File: src/rtl/fetch_pkg.sv
// Shared types and constants for the instruction-fetch stage.
package fetch_pkg;

    typedef enum logic [1:0] {
        FETCH = 2'd0,
        HOLD  = 2'd1,
        DROP  = 2'd2
    } fetch_state_e;

    localparam logic [31:0] NOP_INSTR        = 32'h0000_0000;
    localparam logic [31:0] DEFAULT_RESET_PC = 32'h0000_0000;

endpackage

File: src/rtl/fetch_stage_ifid_reg.sv
// IF/ID pipeline register: flush beats load, load beats hold;
// with none of them asserted the register bubbles (valid drops, data kept).
module ifid_reg
    import fetch_pkg::*;
#(
    parameter int ADDR_W = 32
) (
    input  logic              clk,
    input  logic              reset,
    input  logic              load,
    input  logic              hold,
    input  logic              flush,
    input  logic [31:0]       instr_d,
    input  logic [ADDR_W-1:0] pc4_d,
    output logic              valid,
    output logic [31:0]       instr,
    output logic [ADDR_W-1:0] pc4
);

    always_ff @(posedge clk) begin
        if (reset) begin
            valid <= 1'b0;
            instr <= NOP_INSTR;
            pc4   <= '0;
        end else if (flush) begin
            valid <= 1'b0;
            instr <= NOP_INSTR;
        end else if (load) begin
            valid <= 1'b1;
            instr <= instr_d;
            pc4   <= pc4_d;
        end else if (!hold) begin
            valid <= 1'b0;
        end
    end

endmodule

File: src/rtl/fetch_stage.sv
// Instruction-fetch stage: PC, imem req/ack handshake, skid for stalls,
// and redirect handling including redirects that land mid-fetch.
//
//   state | meaning
//   FETCH | request outstanding at pc; ack delivers into IF/ID or skid
//   HOLD  | acked word parked in skid while decode stalls; no request
//   DROP  | redirected mid-fetch; wait for ack, discard it, go to pend_pc
module fetch_stage
    import fetch_pkg::*;
#(
    parameter int                ADDR_W   = 32,
    parameter logic [ADDR_W-1:0] RESET_PC = ADDR_W'(DEFAULT_RESET_PC)
) (
    input  logic              clk,
    input  logic              reset,
    output logic              imem_req,
    output logic [ADDR_W-1:0] imem_addr,
    input  logic              imem_ack,
    input  logic [31:0]       imem_rdata,
    input  logic              stall,
    input  logic              redirect,
    input  logic [ADDR_W-1:0] redirect_pc,
    output logic              ifid_valid,
    output logic [31:0]       ifid_instr,
    output logic [ADDR_W-1:0] ifid_pc4,
    output logic [5:0]        opcode
);

    fetch_state_e      state, state_nxt;
    logic [ADDR_W-1:0] pc, pc_nxt;
    logic [ADDR_W-1:0] pend_pc, pend_pc_nxt;
    logic [31:0]       skid_instr, skid_instr_nxt;
    logic [ADDR_W-1:0] skid_pc4, skid_pc4_nxt;

    logic              ifid_load, ifid_hold, ifid_flush;
    logic [31:0]       ifid_instr_d;
    logic [ADDR_W-1:0] ifid_pc4_d;

    logic              ack_ok;
    logic [ADDR_W-1:0] pc_plus4;
    logic [ADDR_W-1:0] target;

    assign imem_req  = ((state == FETCH) || (state == DROP)) && !reset;
    assign imem_addr = pc;
    // an ack outside an active request is a protocol violation and is ignored
    assign ack_ok    = imem_ack && imem_req;
    assign pc_plus4  = pc + ADDR_W'(4);
    assign target    = {redirect_pc[ADDR_W-1:2], 2'b00};

    always_ff @(posedge clk) begin
        if (reset) begin
            state      <= FETCH;
            pc         <= RESET_PC;
            pend_pc    <= '0;
            skid_instr <= NOP_INSTR;
            skid_pc4   <= '0;
        end else begin
            state      <= state_nxt;
            pc         <= pc_nxt;
            pend_pc    <= pend_pc_nxt;
            skid_instr <= skid_instr_nxt;
            skid_pc4   <= skid_pc4_nxt;
        end
    end

    always_comb begin
        state_nxt      = state;
        pc_nxt         = pc;
        pend_pc_nxt    = pend_pc;
        skid_instr_nxt = skid_instr;
        skid_pc4_nxt   = skid_pc4;
        ifid_load      = 1'b0;
        ifid_hold      = 1'b0;
        ifid_flush     = 1'b0;
        ifid_instr_d   = imem_rdata;
        ifid_pc4_d     = pc_plus4;

        if (redirect) begin
            ifid_flush = 1'b1;
            case (state)
                FETCH: begin
                    if (ack_ok) begin
                        pc_nxt = target;
                    end else begin
                        pend_pc_nxt = target;
                        state_nxt   = DROP;
                    end
                end
                HOLD: begin
                    pc_nxt    = target;
                    state_nxt = FETCH;
                end
                DROP: begin
                    if (ack_ok) begin
                        pc_nxt    = target;
                        state_nxt = FETCH;
                    end else begin
                        pend_pc_nxt = target;
                    end
                end
                default: state_nxt = FETCH;
            endcase
        end else begin
            case (state)
                FETCH: begin
                    if (ack_ok && stall) begin
                        skid_instr_nxt = imem_rdata;
                        skid_pc4_nxt   = pc_plus4;
                        ifid_hold      = 1'b1;
                        state_nxt      = HOLD;
                    end else if (ack_ok) begin
                        ifid_load = 1'b1;
                        pc_nxt    = pc_plus4;
                    end else begin
                        ifid_hold = stall;
                    end
                end
                HOLD: begin
                    if (stall) begin
                        ifid_hold = 1'b1;
                    end else begin
                        ifid_load    = 1'b1;
                        ifid_instr_d = skid_instr;
                        ifid_pc4_d   = skid_pc4;
                        pc_nxt       = pc_plus4;
                        state_nxt    = FETCH;
                    end
                end
                DROP: begin
                    ifid_hold = stall;
                    if (ack_ok) begin
                        pc_nxt    = pend_pc;
                        state_nxt = FETCH;
                    end
                end
                default: state_nxt = FETCH;
            endcase
        end
    end

    ifid_reg #(.ADDR_W(ADDR_W)) u_ifid (
        .clk     (clk),
        .reset   (reset),
        .load    (ifid_load),
        .hold    (ifid_hold),
        .flush   (ifid_flush),
        .instr_d (ifid_instr_d),
        .pc4_d   (ifid_pc4_d),
        .valid   (ifid_valid),
        .instr   (ifid_instr),
        .pc4     (ifid_pc4)
    );

    assign opcode = ifid_instr[31:26];

endmodule

File: config.mk
export PLATFORM = ihp-sg13g2
export DESIGN_NAME = fetch_stage
export DESIGN_NICKNAME = d
export VERILOG_FILES = /design/src/rtl/fetch_pkg.sv /design/src/rtl/fetch_stage_ifid_reg.sv /design/src/rtl/fetch_stage.sv
export SDC_FILE = /design/constraint.sdc
export NUM_CORES = 1
export LEC_CHECK = 0
export CAP_MARGIN = 10
export CORE_MARGIN = 20
export CORE_UTILIZATION = 57
export CTS_CLUSTER_SIZE = 8
export DETAILED_ROUTE_END_ITERATION = 8
export DONT_BUFFER_PORTS = 1
export PLACE_DENSITY = 0.78
export RECOVER_POWER = 100
export SYNTH_ARGS = -nofsm -noshare
export SYNTH_HDL_FRONTEND = slang
export SYNTH_HIERARCHICAL = 1
export SYNTH_SLANG_ARGS = --single-unit
File: constraint.sdc
create_clock -name clk -period 1.39 [get_ports clk]
set_input_delay 0.139 -clock clk [delete_from_list [all_inputs] [get_ports clk]]
set_output_delay 0.139 -clock clk [all_outputs]
set_load 0.01 [all_outputs]
== After elaboration in Yosys (flattened, before gate mapping) ==
Cells that the tools add are included.
Widths: inputs -> output; s select.
Word-level totals
  bits in writable memories: 0
  word-level logic and storage cells: 71
  bits in read-only memories: 0
  register bits after elaboration: 193
  latch bits: 0
  bits of input ports: 69
  memories kept: 0
  output and inout bits: 104
Operators by class
  add/subtract/negate cells: 1
  $lt $le $gt $ge: 0
  bitwise operators: 3
  mux-type cells: 34
  shifts and indexed selects: 0
  divide/modulo/power cells: 0
  reduce and logical (&&, ||, !) cells: 14
  $mul: 0
  equal/unequal tests: 11
Operators by type and width (count)
  $mux 32: 12
  $pmux 32 s3: 1
  $pmux 32 s2: 1
  $add 32x3->32 const B: 1
  $ne 3x3->1 const B: 5
  $mux 1: 11
  $mux 2: 5
  $ne 3x2->1 const B: 3
  $reduce_and 3->1: 3
  $reduce_and 7->1: 1
  $pmux 2 s3: 1
  $pmux 2 s2: 1
  $reduce_bool 4->1: 1
  $reduce_or 2->1: 2
  $logic_and 1x1->1: 3
  $not 1->1: 3
  $pmux 1 s3: 1
  $eq 2x1->1 const B: 1
  $eq 2x2->1 const B: 1
  $logic_not 2->1: 1
  $ne 2x2->1 const B: 1
  $pmux 1 s2: 1
  $reduce_and 2->1: 1
  $logic_not 1->1: 1
  $logic_or 1x1->1: 1

== Longest topological paths before layout ==
Gate-level depths: netlist of run 1.
  word-level depth: 10
  mapped depth: 10

== Modules after synthesis ==
The synthesis of run 1 kept the hierarchy.
By module, submodules not included
  fetch_stage: instances 1, area an instance 14001.3 um2, seq. area each 6074.6 um2, cells each 944
  ifid_reg: instances 1, area an instance 5544.8 um2, seq. area each 3184.3 um2, cells each 284

== Worst setup path before layout of run 1 ==
Ideal clock, no wire load.
  path type: register -> register
  start point: register pc[2], in the netlist imem_addr[2]
  end point: register u_ifid.pc4[31]
  required time: 1.272 ns
  stages on the path, launching flop included: 11
  arrival: 1.451 ns
  library setup time: 0.118 ns
  clock period less this slack: 1.569 ns
  setup slack: -0.179 ns
  path through: dfrbpq_1 -> buf_16 -> nand4_1 -> buf_4 -> nor4_2 -> nand4_1 -> buf_4 -> or4_1 -> nand3_1 -> nor2b_1 -> mux2_1
Between the ends
  longest elaborated chain between the ends: 4
RTL lines
  from (decl): line fetch_stage.sv:30  | logic [ADDR_W-1:0] pc, pc_nxt;
  from (signal assigned): line fetch_stage.sv:59  | pc <= pc_nxt;
  $add 32x3->32 *: line fetch_stage.sv:47  | assign pc_plus4 = pc + ADDR_W'(4);
  $mux 32: line fetch_stage.sv:119  | if (stall) begin
  $mux 32: line fetch_stage.sv:104  | case (state)
  $mux 32 *: line fetch_stage.sv:78  | if (redirect) begin
  net ifid_pc4_d[31]: line fetch_stage.sv:37  | logic [ADDR_W-1:0] ifid_pc4_d;
  to (signal assigned): line fetch_stage_ifid_reg.sv:31  | pc4 <= pc4_d;
  to (decl): line fetch_stage_ifid_reg.sv:17  | output logic [ADDR_W-1:0] pc4
The timed path passes the listed nets; every way through them passes the cells marked *.
A chain may end at the register's enable or synchronous reset.

== Final worst setup path of run 1 ==
  start point: register pc[11], in the netlist imem_addr[11]
  end point: register u_ifid.pc4[23]
The elaborated chain is that of the path after synthesis.

==> run metrics, run 1 <==
classification of the worst setup path=register to register; startpoint types=register; sequential-to-total area share from yosys stat=between 40% and 50%; initial detailed-routing violation count=644; gr ovfl total=0; Static Leak=689 nW; Data required, critical path=1650 ps; detailed-route DRC error count=0; Metal2 Routed Length=23200 microns; number of global-route vias before repair=9811; number of max-cap violations=0; antenna-violating nets left=0; Metal3 routed wirelength=approximately 21000 microns; worst-path maximum fanout=4; IO buf count=0; clock latency reported for the late side of the worst-skew pair=380 ps; clock transition at the registers of the reported paths=30 ps; cell chosen for the clock root=sg13g2_buf_8; Setup WS post-layout=-129 ps; uppermost signal routing layer after detailed routing=Metal5; die extent in y=225 microns; Peak VDD IR=0.0270 V; max-fanout violation count=4; power per cell area=552 nW/um^2; floorplan die area=50700 sq um; failing checks=negative hold slack, max-fanout violations, negative setup slack; initial cell density of the core=58.3%; peak clock frequency supported by timing=658 MHz; Slew HR=81.8%; number of nets in the layout=around 1800; library cells used by synthesis=38; first-pass detailed-route iteration total=5; data arrival at the endpoint of the critical path=1780 ps; result of the run=finished with violations; worst setup slack after placement=-87.1 ps; average cell area after synthesis=15.9 sq um; Sink Count=roughly 190; total wirelength of the detailed-routed design=roughly 47000 microns; Post-Route Utilization=75.3%; average vias per placed instance=approximately 6.0; clock buffer count from CTS=49; worst hold slack=-54.7 ps; Final Cycle Share=109%; Die X=225 microns; Std-Cell Core Area=about 34000 sq um; share of final-layout standard cells stronger than drive strength 1=10.6%; clock buffer depth=3; number of max-slew violations in the final report=0; Antenna Diode Count=0; final hold viol count=57; prevailing post-synth register cell=sg13g2_dfrbpq_1; first-pass GRT wire length=68200 microns; unrepaired setup endpoints after global routing=true; initial antenna violation count=0; H-tree depth=5; largest stage delay on the critical path=about 190 ps; number of synthesized register bits=~190; critical path's most frequent cell=sg13g2_nand4_1; library cell contributing the largest single delay on the critical path=sg13g2_dfrbpq_2; largest net degree at the start of global routing=~170; most frequent standard cell in the layout excluding fill and tap cells=sg13g2_tiehi; kind of end point of the critical path=register; synthesized instance count=1228; routed wire length on Metal4=2610 microns; I/O pins=173; via count=10000; routability congestion estimate from global placement=0.517; commonest cells after routing, fill and taps aside=sg13g2_tiehi (189), sg13g2_nand2_1 (186), sg13g2_dfrbpq_1 (181), sg13g2_buf_1 (174), sg13g2_a21oi_1 (149); Clock Skew=between 10 and 15 ps; Area Growth Syn to Fin=29.2%; type of the most critical hold path=primary input to register; clock tree from TritonCTS=built; drt wl/cell=27.7 microns; global-route usage over all layers=~11%; cell family with most CP delay=simple AND/OR/NAND/NOR gates; Bufs and invs on worst path=2; total number of placement rows=48; worst-path cell chain=nand4_1 -> buf_2 -> nor3_2 -> buf_1 -> nand4_1 -> xor2_1 -> a21oi_1 -> nor2b_1 -> mux2_1; summed instance area of the synthesized netlist=just under 20000 sq um; HPWL after DPL=31700 microns; number of tap cells added at floorplan=0; yosys synthesis warning count=4; transition time at the pin with the least slew margin=455 ps; Final Setup Violations=25; minimum clock period=approximately 1500 ps
through the flow:
stage	std cells	hold slack, ps	area [sq um]	total power [mW]	setup TNS (ps)
global placement	1507	207	21500	8.47	-419
finish	1687	-54.7	25200	13.9	-1300
CTS	1661	-125	24700	13.8	-193
floorplan	1418	245	21000	8.33	-225
detailed placement	1509	207	21500	8.50	-1010
global route	1687	-20.2	25200	14.3	-4480
logic make-up (layout without fill, tap and decap cells):
kind of cell,Yosys count,in the layout,synth area share (%)
AND/OR/NAND/NOR,524,524,23.0
XOR/XNOR,28,28,2.08
multiplexers,76,76,7.05
buffers and inverters,149,418,7.78
flip-flops,189,189,47.4
AO/OA/AOI/OAI,259,259,12.6
other,3,193,0.111
worst reg2reg max path, stage delays in order, from the launching register on:
cell and delay (ps):
sg13g2_dfrbpq_2 190, sg13g2_nand4_1 170, sg13g2_buf_2 130, sg13g2_nor3_2 170, sg13g2_buf_1 120, sg13g2_nand4_1 190
sg13g2_xor2_1 160, sg13g2_a21oi_1 90, sg13g2_nor2b_1 110, sg13g2_mux2_1 90
layer usage:
| metal | global-route usage [%] | vias to the layer above |
|---|---|---|
| Metal4 | 0.388 | 4 |
| Metal5 | 0 | - |
| Metal2 | 28.8 | 4587 |
| Metal3 | 17.9 | 440 |
| Metal1 | - | 5015 |
synthesized netlist by cell type, types with 4 or more instances:
| cell | number | area [sq um] |
|---|---|---|
| sg13g2_or4_1 | 7 | 102 |
| sg13g2_nand2_1 | 187 | 1360 |
| sg13g2_xnor2_1 | 20 | 290 |
| sg13g2_mux2_1 | 76 | 1380 |
| sg13g2_buf_4 | 8 | 116 |
| sg13g2_buf_16 | 4 | 181 |
| sg13g2_inv_1 | 18 | 98.0 |
| sg13g2_a221oi_1 | 12 | 174 |
| sg13g2_nor3_1 | 28 | 254 |
| sg13g2_nor2_1 | 72 | 523 |
| sg13g2_buf_8 | 12 | 283 |
| sg13g2_and4_1 | 10 | 145 |
| sg13g2_nand3_1 | 25 | 227 |
| sg13g2_and2_1 | 27 | 245 |
| sg13g2_o21ai_1 | 68 | 617 |
| sg13g2_a21o_1 | 8 | 102 |
| sg13g2_nor4_1 | 15 | 163 |
| sg13g2_nor2b_1 | 80 | 726 |
| sg13g2_or2_1 | 6 | 54.4 |
| sg13g2_a22oi_1 | 12 | 130 |
| sg13g2_nand2b_1 | 38 | 345 |
| sg13g2_dfrbpq_1 | 189 | 9260 |
| sg13g2_xor2_1 | 8 | 116 |
| sg13g2_and3_1 | 5 | 63.5 |
| sg13g2_buf_2 | 34 | 308 |
| sg13g2_nand4_1 | 15 | 163 |
| sg13g2_a21oi_1 | 159 | 1440 |
| sg13g2_buf_1 | 72 | 523 |
report_power, final:
| group | switching, mW | total [mW] | internal, mW |
|---|---|---|---|
| registers | 0.0797 | 7.65 | 7.57 |
| clock network | 1.76 | 5.20 | 3.44 |
| logic | 0.580 | 1.07 | 0.487 |
layout make-up:
type	instances	area [sq um]
Clock buffer	51	1520
Clock inverter	3	16.3
Fill cell	1484	8280
Inverter	19	109
Multi-Input combinational cell	887	8940
Sequential cell	189	9270
Tie cell	193	1400
Timing Repair Buffer	345	3980
path summary, 6_finish.rpt:
check	startpoint	to	slack, ps	cells after the start
max	imem_addr[11]	u_ifid/pc4[23]	-130	9
min	redirect	imem_addr[7]	-50	3
max reg2reg	imem_addr[11]	u_ifid/pc4[23]	-130	9
min reg2reg	skid_instr[22]	skid_instr[22]	300	2
sequential cells by signal, indices dropped and copies added (netlist names):
signal	cells
skid_pc4	30
u_ifid/valid	1
skid_instr	32
state	2
u_ifid/pc4	32
imem_addr	30
u_ifid/instr	32
pend_pc	30
repair_timing:
| action | in CTS | in global routing |
|---|---|---|
| setup buffers | 19 | 24 |
| hold buffers | 79 | 11 |
| pin swaps | 26 | 45 |
| setup endpoints to repair | 36 | 70 |
| endpoints found under the hold margin | 155 | 58 |
| gates resized for setup | 27 | 43 |
Note: power is estimated with default switching activity, not from simulation.
==> run 2, diff against run 1 <==
--- a/config.mk
+++ b/config.mk
@@ -8,2 +8,3 @@
 export CAP_MARGIN = 10
+export CORE_ASPECT_RATIO = 0.7
 export CORE_MARGIN = 20
==> constraint.sdc (replaced) <==
create_clock -name clk -period 1.39 [get_ports clk]
set_input_delay 0.278 -clock clk [delete_from_list [all_inputs] [get_ports clk]]
set_output_delay 0.278 -clock clk [all_outputs]
set_load 0.01 [all_outputs]
==> run metrics, run 2 (same netlist as run 1, synthesis figures left out) <==
result of the run=finished with violations; failing checks=negative hold slack, max-fanout violations, negative setup slack; Die X=261 microns; antenna-violating nets left=0; Std-Cell Core Area=33400 sq um; routed wire length on Metal4=~1900 microns; largest net degree at the start of global routing=172; classification of the worst setup path=register to register; Peak VDD IR=0.0135 V; routability congestion estimate from global placement=0.528; cell chosen for the clock root=sg13g2_buf_8; gr ovfl total=0; number of max-slew violations in the final report=0; Final Cycle Share=108%; H-tree depth=5; drt wl/cell=27.1 microns; Area Growth Syn to Fin=25.2%; worst hold slack=-18.0 ps; clock tree from TritonCTS=built; largest stage delay on the critical path=190 ps; Post-Route Utilization=73.3%; worst-path maximum fanout=5; commonest cells after routing, fill and taps aside=sg13g2_tiehi (189), sg13g2_nand2_1 (187), sg13g2_buf_1 (187), sg13g2_dfrbpq_1 (182), sg13g2_a21oi_1 (149); Final Setup Violations=23; minimum clock period=1510 ps; number of max-cap violations=0; first-pass GRT wire length=67500 microns; power per cell area=approximately 560 nW/um^2; average vias per placed instance=5.91; number of tap cells added at floorplan=0; initial detailed-routing violation count=between 500 and 600; Antenna Diode Count=0; Metal2 Routed Length=22200 microns; number of standard cells in the final layout excluding fillers=1658; I/O pins=173; number of fill cells in the layout=around 1400; data arrival at the endpoint of the critical path=between 1500 and 2000 ps; via count=just under 10000; final hold viol count=9; detailed-route DRC error count=0; Sink Count=189; clock buffer count from CTS=a little under 50; unrepaired setup endpoints after global routing=true; Setup WS post-layout=-117 ps; clock buffer depth=3; floorplan die area=50900 sq um; clock latency reported for the late side of the worst-skew pair=380 ps; die extent in y=195 microns; type of the most critical hold path=primary input to register; first-pass detailed-route iteration total=4; library cell contributing the largest single delay on the critical path=sg13g2_dfrbpq_2; Metal3 routed wirelength=20800 microns; total number of placement rows=40; number of nets in the layout=1724; Overall Power=~14 mW; share of final-layout standard cells stronger than drive strength 1=10.7%; leading registers by flop count=skid_instr (32), u_ifid/instr (32), u_ifid/pc4 (32); kind of end point of the critical path=register; max-fanout violation count=1; HPWL after DPL=32900 microns; most frequent standard cell in the layout excluding fill and tap cells=sg13g2_tiehi; transition time at the pin with the least slew margin=300 ps; Clock Skew=just under 8 ps; number of global-route vias before repair=9774; startpoint types=register; total wirelength of the detailed-routed design=45000 microns; IO buf count=0; Slew HR=between 80% and 90%; total placed cells including tap cells=1524; initial cell density of the core=just under 60%; worst-path cell chain=nand4_1 -> buf_2 -> nor3_2 -> nand4_1 -> buf_2 -> xor2_1 -> a21oi_1 -> nor2b_1 -> mux2_1; clock transition at the registers of the reported paths=30 ps; peak clock frequency supported by timing=664 MHz; Static Leak=728 nW; initial antenna violation count=0; Data required, critical path=1650 ps; global-route usage over all layers=between 10% and 20%
[run 2: changes by cell type in the layout (fill, tap and decap cells not counted), moves of 6 or more]
cell                  change
sg13g2_buf_1             +13
sg13g2_buf_2             +12
sg13g2_buf_4              -6
sg13g2_buf_8              -6
sg13g2_dlygate4sd3_1     -40
[run 2: layout make-up]
type / instances / area [sq um] / share of cell area (%)
clock buffer: 51 / 1520 / 6.20
tie: 193 / 1400 / 5.72
inverter: 19 / 109 / 0.445
multi-input combinational: 887 / 8950 / 36.6
sequential: 189 / 9270 / 37.9
timing repair buffer: 316 / 3220 / 13.1
clock inverter: 3 / 16.3 / 0.0667
[run 2: final timing paths]
| path | to | cells after the start | slack (ps) | startpoint |
|---|---|---|---|---|
| setup / recovery | u_ifid/pc4[23] | 9 | -120 | imem_addr[9] |
| setup reg to reg | u_ifid/pc4[23] | 9 | -120 | imem_addr[9] |
| hold reg to reg | skid_instr[10] | 2 | 290 | skid_instr[10] |
| hold / removal | skid_instr[1] | 1 | -20 | reset |
[run 2: power by group]
| group | total [mW] | internal [mW] | switching, mW |
|---|---|---|---|
| Sequential | 7.65 | 7.57 | 0.0810 |
| Clock | 5.18 | 3.44 | 1.74 |
| Combinational | 0.932 | 0.417 | 0.514 |
| Total | 13.8 | 11.4 | 2.34 |
[run 2: through the flow]
step	worst slack, ps	area [sq um]	hold slack, ps	setup TNS (ps)
2_1_floorplan	-113	21000	275	-225
3_3_place_gp	-84.8	21700	283	-1510
3_5_place_dp	-118	21700	288	-1300
4_1_cts	-59.2	24200	0.0796	-451
5_1_grt	-200	24500	1.65	-4780
6_report	-117	24500	-18.0	-973
[run 2: what timing repair did]
item / 4_1_cts / 5_1_grt
endpoints found under the hold margin: 43 / 9
setup endpoints to repair: 25 / 89
gates resized for setup: 16 / 52
pin swaps: 28 / 49
hold buffers: 43 / 5
setup buffers: 26 / 24
[run 2: layer usage]
layer   share of wire [%]  vias to the layer above  GRT usage (%)
Metal5               0.33                        -          0.121
Metal4                4.3                       10          0.396
Metal3                 46                      299           19.0
Metal2                 49                     4534           26.5
Metal1                  -                     4962              -
[run 2: critical path, delay by kind of cell (launching register included)]
kind | cells | cell delay [ps]
compound gates | 1 | 110
xor+xnor | 1 | 160
buf+inv | 2 | 260
flops | 1 | 190
mux | 1 | 110
simple gates | 4 | 560
==> run 3, diff against run 2 <==
Settings changed: CORE_UTILIZATION 57 to 68, PLACE_DENSITY 0.78 to 0.88.
Clock period 1.39 ns to 1.9 ns, I/O delays scaled along.
==> run metrics, run 3 (same netlist as run 1, synthesis figures left out) <==
library cell contributing the largest single delay on the critical path=sg13g2_xnor2_1; fraction of Metal4 tracks used by global routing=less than 1%; initial antenna violation count=0; Overall Power=9.90 mW; result of the run=finished with violations; power per cell area=449 nW/um^2; failing checks=max-fanout violations; commonest cells after routing, fill and taps aside=sg13g2_dfrbpq_1 (189), sg13g2_tiehi (189), sg13g2_nand2_1 (187), sg13g2_a21oi_1 (159), sg13g2_buf_1 (134); Area Growth Syn to Fin=12.7%; clock transition at the registers of the reported paths=approximately 30 ps; Clock Skew=around 18 ps; first-pass GRT wire length=roughly 63000 microns; clock tree from TritonCTS=built; largest stage delay on the critical path=290 ps; kind of end point of the critical path=register; global-route usage over all layers=12.3%; classification of the worst setup path=register to register; routed wire length on Metal4=between 1500 and 2000 microns; minimum clock period=1780 ps; I/O pins=approximately 170; final hold viol count=0; Metal2 Usage GRT=28.9%; routability congestion estimate from global placement=roughly 0.53; Metal2 Routed Length=20500 microns; busiest grt layer=Metal2; number of global-route vias before repair=around 9100; number of tap cells added at floorplan=0; post-CTS setup buffer count=0; die extent in y=182 microns; cell chosen for the clock root=sg13g2_buf_8; number of max-cap violations=0; initial cell density of the core=71.1%; Data required, critical path=2160 ps; detailed-route DRC error count=0; Antenna Diode Count=0; Die X=243 microns; drt wl/cell=27.9 microns; Setup WS post-layout=120 ps; Final Cycle Share=between 90% and 100%; transition time at the pin with the least slew margin=451 ps; initial detailed-routing violation count=714; worst setup slack after placement=106 ps; largest net degree at the start of global routing=roughly 170; total wirelength of the detailed-routed design=41300 microns; reg-to-reg startpoint=imem_addr[11]; clock buffer depth=3; Peak VDD IR=0.0131 V; peak clock frequency supported by timing=562 MHz; Static Leak=474 nW; Final Setup Violations=0; via count=9150; HPWL after DPL=between 30000 and 40000 microns; type of the most critical hold path=primary input to register; max-fanout violation count=1; antenna-violating nets left=0; hold_sp=imem_ack; average vias per placed instance=6.19; leading registers by flop count=skid_instr (32), u_ifid/instr (32), u_ifid/pc4 (32); cell family with most CP delay=simple AND/OR/NAND/NOR gates; Bufs and invs on worst path=1; number of nets in the layout=around 1500; first-pass detailed-route iteration total=4; critical path's most frequent cell=sg13g2_nand4_1; gr ovfl total=0; share of final-layout standard cells stronger than drive strength 1=3.92%; startpoint types=register; GR Metal3 Demand/Resource=20.8%; Std-Cell Core Area=27500 sq um; Metal3 routed wirelength=19100 microns; Slew HR=82.0%; Critical Path Start=imem_addr[11]; number of buffers inserted for hold repair after clock tree synthesis=0; Sink Count=189; total number of placement rows=36; Total Neg Setup Slack=0 ps; unrepaired setup endpoints after global routing=false; Worst R2R Setup Slack=approximately 120 ps; clock buffer count from CTS=just under 50; worst-path cell chain=nand4_1 -> buf_1 -> nor3_2 -> nand4_1 -> xnor2_1 -> a21oi_1 -> nor2b_1 -> mux2_1; number of max-slew violations in the final report=0; IO buf count=0; data arrival at the endpoint of the critical path=around 2000 ps; clock latency reported for the late side of the worst-skew pair=about 380 ps; floorplan die area=44100 sq um; worst hold slack=74.7 ps; worst-path maximum fanout=6; Gates resized, CTS repair=0; H-tree depth=5
==> run 3: worst reg2reg max path, stage delays in order (launching register included) <==
cell and delay (ps):
sg13g2_dfrbpq_1 240, sg13g2_nand4_1 200, sg13g2_buf_1 130, sg13g2_nor3_2 180
sg13g2_nand4_1 270, sg13g2_xnor2_1 290, sg13g2_a21oi_1 140, sg13g2_nor2b_1 100
sg13g2_mux2_1 110
==> run 3: cell type report <==
cell class | count | area, sq um
fillers | 1092 | 5460
repair buffers | 138 | 1010
inverters | 19 | 103
tie cells | 193 | 1400
clock buffers | 49 | 1500
clock inverters | 3 | 16.3
multi-input cells | 887 | 8740
flip-flops and latches | 189 | 9260
==> run 3: per-stage QoR <==
| step | std cells | utilization, % | cell area, sq um |
|---|---|---|---|
| finish | 1478 | 80.1 | 22000 |
| global route | 1478 | 80.1 | 22000 |
| CTS | 1474 | 80.1 | 22000 |
| detailed placement | 1422 | 74.6 | 20500 |
| global placement | 1422 | 74.6 | 20500 |
| floorplan | 1418 | - | 20900 |
==> run 3: power by group <==
part / internal, mW / total (mW) / switching, mW
combinational: 0.195 / 0.528 / 0.332
sequential: 5.54 / 5.61 / 0.0716
clock: 2.50 / 3.76 / 1.25
total: 8.24 / 9.90 / 1.66
==> run 3: final timing paths <==
path / depth (start not counted) / endpoint
min reg2reg: 2 / skid_instr[5]
max: 8 / u_ifid/pc4[20]
min: 1 / state[1]
max reg2reg: 8 / u_ifid/pc4[20]
==> run 3: metal layers <==
layer	share of wire (%)	vias up
Metal5	0.15	-
Metal4	3.8	9
Metal3	46	316
Metal2	50	4207
Metal1	-	4618
